### src/rtl/seq_alu.sv
// seq_alu: sequential ALU; single-cycle logic/arithmetic ops, bit-serial multiply and divide.
// Word mode works on the low 32 bits and sign-extends the result.
module seq_alu #(
    parameter int XLEN     = 64,
    parameter int OP_WIDTH = 5
) (
    input  logic                clk,
    input  logic                rst_n,
    input  logic                in_valid,
    output logic                in_ready,
    input  logic [XLEN-1:0]     a,
    input  logic [XLEN-1:0]     b,
    input  logic [OP_WIDTH-1:0] op,
    input  logic                word,
    input  logic                kill,
    output logic                out_valid,
    input  logic                out_ready,
    output logic [XLEN-1:0]     res,
    output logic                zero
);
    typedef enum logic [1:0] {IDLE, BUSY, DONE} state_t;
    localparam logic [OP_WIDTH-1:0] OP_SUB = OP_WIDTH'(1), OP_AND = OP_WIDTH'(2), OP_OR = OP_WIDTH'(3);
    localparam logic [OP_WIDTH-1:0] OP_XOR = OP_WIDTH'(4), OP_SLL = OP_WIDTH'(5), OP_SRL = OP_WIDTH'(6);
    localparam logic [OP_WIDTH-1:0] OP_SRA = OP_WIDTH'(7), OP_SLT = OP_WIDTH'(8), OP_SLTU = OP_WIDTH'(9);
    localparam logic [OP_WIDTH-1:0] OP_CPA = OP_WIDTH'(10), OP_CPB = OP_WIDTH'(11), OP_JALR = OP_WIDTH'(12);
    localparam logic [OP_WIDTH-1:0] OP_MUL = OP_WIDTH'(13), OP_MULH = OP_WIDTH'(14), OP_MULHU = OP_WIDTH'(15);
    localparam logic [OP_WIDTH-1:0] OP_DIV = OP_WIDTH'(16), OP_DIVU = OP_WIDTH'(17), OP_REM = OP_WIDTH'(18);
    localparam logic [OP_WIDTH-1:0] OP_REMU = OP_WIDTH'(19);
    localparam logic [XLEN-1:0] M32 = XLEN'(32'hFFFF_FFFF);

    function automatic logic [XLEN-1:0] wext(input logic [XLEN-1:0] x, input logic n);
        logic [63:0] t;
        t = {{32{x[31]}}, x[31:0]};
        return n ? t[XLEN-1:0] : x;
    endfunction

    function automatic logic [XLEN-1:0] negn(input logic [XLEN-1:0] x, input logic n);
        return n ? (-x) & M32 : -x;
    endfunction

    state_t                state_q;
    logic                  in_ready_q, out_valid_q, n32_q, neg_q;
    logic [XLEN-1:0]       res_q, q_q;
    logic [2*XLEN-1:0]     p_q, m_q;
    logic [OP_WIDTH-1:0]   op_q;
    logic [6:0]            cnt_q;

    logic                  n32, is_it, is_div, is_rem, sgn, a_neg, b_neg, neg_d, wrap;
    logic [5:0]            sh;
    logic [XLEN-1:0]       aw, bw, ua, ub, a_sr, alu, alu_res, q_init;
    logic [2*XLEN-1:0]     m_init;

    assign n32     = word || XLEN == 32;
    assign is_it   = op >= OP_MUL && op <= OP_REMU;
    assign is_div  = op >= OP_DIV && op <= OP_REMU;
    assign is_rem  = op == OP_REM || op == OP_REMU;
    assign sgn     = op == OP_MULH || op == OP_DIV || op == OP_REM;
    assign a_neg   = sgn && (n32 ? a[31] : a[XLEN-1]);
    assign b_neg   = sgn && (n32 ? b[31] : b[XLEN-1]);
    assign aw      = n32 ? a & M32 : a;
    assign bw      = n32 ? b & M32 : b;
    assign ua      = a_neg ? negn(a, n32) : aw;
    assign ub      = b_neg ? negn(b, n32) : bw;
    assign neg_d   = is_rem ? a_neg : is_div ? (a_neg ^ b_neg) && bw != '0 : a_neg ^ b_neg;
    // dividend is left-aligned so the first N shifts consume exactly its N bits
    assign m_init  = {{XLEN{1'b0}}, is_div ? ub : ua};
    assign q_init  = is_div ? (n32 ? ua << (XLEN - 32) : ua) : ub;
    assign sh      = (XLEN == 64 && !word) ? b[5:0] : {1'b0, b[4:0]};
    assign a_sr    = n32 ? (op == OP_SRA ? wext(a, 1'b1) : a & M32) : a;
    assign wrap    = !(op inside {OP_SLT, OP_SLTU, OP_CPA, OP_CPB, OP_JALR});
    assign alu_res = wrap ? wext(alu, n32) : alu;

    always_comb begin
        alu = a + b;
        case (op)
            OP_SUB:  alu = a - b;
            OP_AND:  alu = a & b;
            OP_OR:   alu = a | b;
            OP_XOR:  alu = a ^ b;
            OP_SLL:  alu = a << sh;
            OP_SRL:  alu = a_sr >> sh;
            OP_SRA:  alu = $signed(a_sr) >>> sh;
            OP_SLT:  alu = XLEN'($signed(a) < $signed(b));
            OP_SLTU: alu = XLEN'(a < b);
            OP_CPA:  alu = a;
            OP_CPB:  alu = b;
            OP_JALR: alu = (a + b) & {{(XLEN-1){1'b1}}, 1'b0};
            default: ;
        endcase
    end

    logic              it_div, ge;
    logic [XLEN:0]     r_t;
    logic [2*XLEN-1:0] p_s, m_s, prod;
    logic [XLEN-1:0]   q_s, hi, q_fix, r_fix, sel, fin;

    assign it_div = op_q >= OP_DIV;
    assign r_t    = {p_q[XLEN-1:0], q_q[XLEN-1]};
    assign ge     = r_t >= {1'b0, m_q[XLEN-1:0]};
    assign p_s    = it_div ? {{(XLEN-1){1'b0}}, ge ? r_t - {1'b0, m_q[XLEN-1:0]} : r_t}
                           : (q_q[0] ? p_q + m_q : p_q);
    assign m_s    = it_div ? m_q : m_q << 1;
    assign q_s    = it_div ? {q_q[XLEN-2:0], ge} : q_q >> 1;
    assign prod   = neg_q ? -p_s : p_s;
    assign hi     = n32_q ? XLEN'(prod[63:32]) : prod[2*XLEN-1:XLEN];
    assign q_fix  = neg_q ? negn(q_s, n32_q) : q_s;
    assign r_fix  = neg_q ? -p_s[XLEN-1:0] : p_s[XLEN-1:0];
    assign sel    = op_q == OP_MUL ? prod[XLEN-1:0] :
                    (op_q == OP_MULH || op_q == OP_MULHU) ? hi :
                    (op_q == OP_DIV || op_q == OP_DIVU) ? q_fix : r_fix;
    assign fin    = wext(sel, n32_q);

    always_ff @(posedge clk or negedge rst_n) begin
        if (!rst_n) begin
            state_q     <= IDLE;
            in_ready_q  <= 1'b0;
            out_valid_q <= 1'b0;
            res_q       <= '0;
            cnt_q       <= '0;
            p_q         <= '0;
            m_q         <= '0;
            q_q         <= '0;
            op_q        <= '0;
            n32_q       <= 1'b0;
            neg_q       <= 1'b0;
        end else if (kill) begin
            state_q     <= IDLE;
            in_ready_q  <= 1'b1;
            out_valid_q <= 1'b0;
        end else begin
            case (state_q)
                IDLE: begin
                    in_ready_q <= 1'b1;
                    if (in_valid && in_ready_q) begin
                        op_q        <= op;
                        n32_q       <= n32;
                        neg_q       <= neg_d;
                        p_q         <= '0;
                        m_q         <= m_init;
                        q_q         <= q_init;
                        cnt_q       <= n32 ? 7'd32 : 7'd64;
                        in_ready_q  <= 1'b0;
                        state_q     <= is_it ? BUSY : DONE;
                        out_valid_q <= !is_it;
                        if (!is_it) res_q <= alu_res;
                    end
                end
                BUSY: begin
                    p_q   <= p_s;
                    m_q   <= m_s;
                    q_q   <= q_s;
                    cnt_q <= cnt_q - 7'd1;
                    if (cnt_q == 7'd1) begin
                        state_q     <= DONE;
                        out_valid_q <= 1'b1;
                        res_q       <= fin;
                    end
                end
                DONE: if (out_ready) begin
                    state_q     <= IDLE;
                    out_valid_q <= 1'b0;
                    in_ready_q  <= 1'b1;
                end
                default: state_q <= IDLE;
            endcase
        end
    end

    assign in_ready  = in_ready_q;
    assign out_valid = out_valid_q;
    assign res       = res_q;
    assign zero      = res_q == '0;
endmodule
### config.mk
export PLATFORM = ihp-sg13g2
export DESIGN_NAME = seq_alu
export DESIGN_NICKNAME = d
export VERILOG_FILES = /design/src/rtl/seq_alu.sv
export SDC_FILE = /design/constraint.sdc
export NUM_CORES = 2
export LEC_CHECK = 0
export ABC_AREA = 1
export BUFFER_PORTS_ARGS = -buffer_cell sg13g2_buf_2
export CAP_MARGIN = 10
export CORE_MARGIN = 25
export CORE_UTILIZATION = 35
export DETAILED_ROUTE_END_ITERATION = 16
export SLEW_MARGIN = 5
export SYNTH_ARGS = -nofsm -noshare
export SYNTH_HDL_FRONTEND = slang
export SYNTH_SLANG_ARGS = --single-unit
export TNS_END_PERCENT = 10
### constraint.sdc
create_clock -name clk -period 5.4 [get_ports clk]
set_input_delay 0.27 -clock clk [delete_from_list [all_inputs] [get_ports clk]]
set_output_delay 0.27 -clock clk [all_outputs]
set_load 0.1 [all_outputs]
==> out/metrics.csv <==
metric,value,unit
fin nets,11821,
XOR/XNOR share of the synthesized area,3.944,%
core area,332300,um^2
post-route ant nets,0,
first-pass GRT wire length,559.8,mm
WL final,397.7,mm
Mapped Nets,11520,
most common library cells after synthesis,"nand2_1 (1,938), a21oi_1 (1,455), inv_1 (1,353), nor2_1 (1,351), o21ai_1 (1,312)",
CP arrival,5.54,ns
top-count cell post-synth,nand2_1,
final core utilization,35.37,%
vias in the first global route,73182,
H-tree depth,3,
max-fanout violation count,0,
hold_ws,0.1858,ns
Die W,629.2,um
share of cells above drive strength 1,7.033,%
slowest CP cell,o21ai_1,
mux share of post-synthesis cell area,1.035,%
Rows,152,
crit-path max FO,4,
tap cell count,0,
RSZ-0062 raised after global routing,yes,
sequential share of the synthesized area,16.73,%
root buf cell,buf_16,
mapped cell area,117400,um^2
Starting Density,35.33,%
Final min period,5.359,ns
antenna violations before repair,15,
RePlAce Congestion,0.6449,
synthesized-area fraction occupied by and/or/nand/nor cells,33.54,%
Clock Latency Late Sink,0.32,ns
Pre-Repair DR Iteration Count,5,
predominant post-synthesis flop cell,dfrbpq_1,
overflow left after global routing,0,
library cells used by synthesis,42,
total CTS buffers,60,
initial DRC count,8237,
routed vias,80481,
Syn Inst Count,11381,
Yosys top cell area share,16.73,%
die height,629.2,um
wire per inst,34.00,um
Max transition margin,64.62,%
Layout area overhead,0.1033,%
GRT Total Usage,12.33,%
Setup crit end kind,flip-flop,
clock skew,0.02043,ns
final non-filler cell total,11695,
status,completed,
Setup Crit Path Kind,flip-flop to flip-flop,
Final Hold Viols,0,
FMAX,0.1866,GHz
peak supply drop,10.33,mV
Synth Area per Inst,10.32,um^2
die area,395900,um^2
largest stage delay on the critical path,0.40,ns
drc violations,0,
flip-flop and latch count after synthesis,401,
Port Buffer Count,205,
DR vias/cell,6.882,
Worst-Margin Slew,0.8870,ns
CP most frequent cell,buf_1,
"Slew Viols, Final",0,
Max Cap Viol,0,
hpwl dp,344.3,mm
TritonCTS Sinks,401,
number of placed cells counting well taps,11534,
Longest Clk Path Bufs,3,
largest family of logic cells by synthesized area,simple AND/OR/NAND/NOR gates,
Synth area leader,dfrbpq_1,
Area contributors post-synth,"dfrbpq_1 (17%), nand2_1 (12%), a21oi_1 (11%), o21ai_1 (10%), nor2_1 (8.4%)",
Tcrit/Tclk final,99.25,%
Compound-Gate Fraction of Synth Area,26.54,%
hold_buf cts,0,
Worst Hold Class,input pin to flip-flop,
# setup viols final,0,
IO Pins,206,
largest net degree at the start of global routing,9,
crit start category,flip-flop,
"Reg clk slew, reported paths",0.03,ns
critical path required time,5.58,ns
PwrDens,184.1,nW/um^2
static leakage,13.68,uW
CTS tree,done,
Yosys warning count,1,
==> where the power goes <==
part           switching [uW]  internal (uW)  total, uW
combinational            8920           3840      12800
sequential                810           5260       6070
clock                    1010           1780       2800
==> layout make-up <==
class                      instances  area, um^2
clock inverter                     1       7.258
inverter                        1442        8136
clock buffer                      66        2994
antenna                            8       43.55
sequential                       401       19660
multi-input combinational       8512       76620
fill                           23096      214800
timing repair buffer            1265       10080
==> repair_timing <==
item                                    in CTS  in global routing
setup buffers                               15                 75
endpoints found under the setup margin      13                 64
pin swaps                                    2                 45
resized for setup                            4                 92
==> metrics by stage <==
step / power, uW / TNS [ns] / area (um^2) / setup slack [ns]
after CTS: 20960 / 0 / 116500 / 0.02024
after global routing: 22810 / -10.18 / 117500 / -0.2763
after detailed placement: 18140 / -2.251 / 113300 / -0.2905
after floorplan: 15160 / 0 / 117400 / 0.9435
after global placement: 18150 / 0 / 113300 / 0.1298
final: 21630 / 0 / 117500 / 0.04055
==> state kept, by name, indices dropped and copies added (netlist names) <==
register   count
m_q          128
p_q          128
q_q           64
res           64
cnt_q          7
op_q           4
state_q        2
in_ready       1
n32_q          1
neg_q          1
out_valid      1
==> cells by family after synthesis <==
group | Yosys count
AND/OR/NAND/NOR | 4873
AO/OA/AOI/OAI | 3253
buffers and inverters | 2468
flip-flops | 401
XOR/XNOR | 319
multiplexers | 67
==> routing by layer <==
layer | wire, um | track usage, % | vias to the layer above
Metal1 | - | - | 37713
Metal2 | 163300 | 27.63 | 37314
Metal3 | 176300 | 20.01 | 5169
Metal4 | 55390 | 2.463 | 285
Metal5 | 2695 | 0.1108 | -
==> critical path: cells and delay by family (launching register included) <==
kind / cells / cell delay, ns
buffers and inverters: 18 / 1.36
flip-flops: 1 / 0.24
AO/OA/AOI/OAI: 7 / 1.05
XOR/XNOR: 2 / 0.24
AND/OR/NAND/NOR: 27 / 2.33
==> worst paths after layout <==
kind / from / endpoint / slack (ns) / cells past startpoint
max in group asynchronous: rst_n / in_ready / 3.59 / 7
min in group asynchronous: rst_n / p_q[12] / 0.24 / 1
hold reg to reg: q_q[13] / q_q[13] / 0.30 / 2
hold / removal: kill / in_ready / 0.19 / 3
setup reg to reg: m_q[1] / res[21] / 0.04 / 54
setup / recovery: m_q[1] / res[21] / 0.04 / 54
==> placed cells by master, fill, tap and decap left out, types with 3 or more instances in the layout <==
| cell | Yosys | final |
|---|---|---|
| buf_16 | 115 | 69 |
| o21ai_1 | 1312 | 1312 |
| nand3b_1 | 39 | 39 |
| nand3_1 | 476 | 476 |
| nand4_1 | 86 | 86 |
| buf_8 | 65 | 14 |
| and2_1 | 79 | 77 |
| a21oi_2 | 24 | 31 |
| or2_1 | 3 | 3 |
| buf_2 | 41 | 237 |
| dfrbpq_1 | 401 | 395 |
| nor4_2 | 2 | 3 |
| xor2_1 | 31 | 31 |
| a221oi_1 | 108 | 108 |
| buf_4 | 35 | 18 |
| a22oi_1 | 190 | 190 |
| nor3_2 | 13 | 14 |
| antennanp | 0 | 8 |
| nor2_2 | 52 | 62 |
| inv_1 | 1353 | 1351 |
| xnor2_1 | 288 | 288 |
| a21oi_1 | 1455 | 1448 |
| nand2b_1 | 207 | 206 |
| inv_2 | 64 | 67 |
| dfrbpq_2 | 0 | 6 |
| nand2b_2 | 5 | 6 |
| buf_1 | 766 | 993 |
| nand2_1 | 1938 | 1907 |
| nor4_1 | 54 | 53 |
| nor2b_2 | 5 | 8 |
| nor2b_1 | 166 | 163 |
| nand2_2 | 229 | 260 |
| nor2_1 | 1351 | 1341 |
| nor3_1 | 150 | 149 |
| mux2_1 | 67 | 67 |
| a21o_1 | 164 | 164 |
| and3_1 | 13 | 13 |
| inv_4 | 23 | 23 |
(Power assumes the default switching activity.)
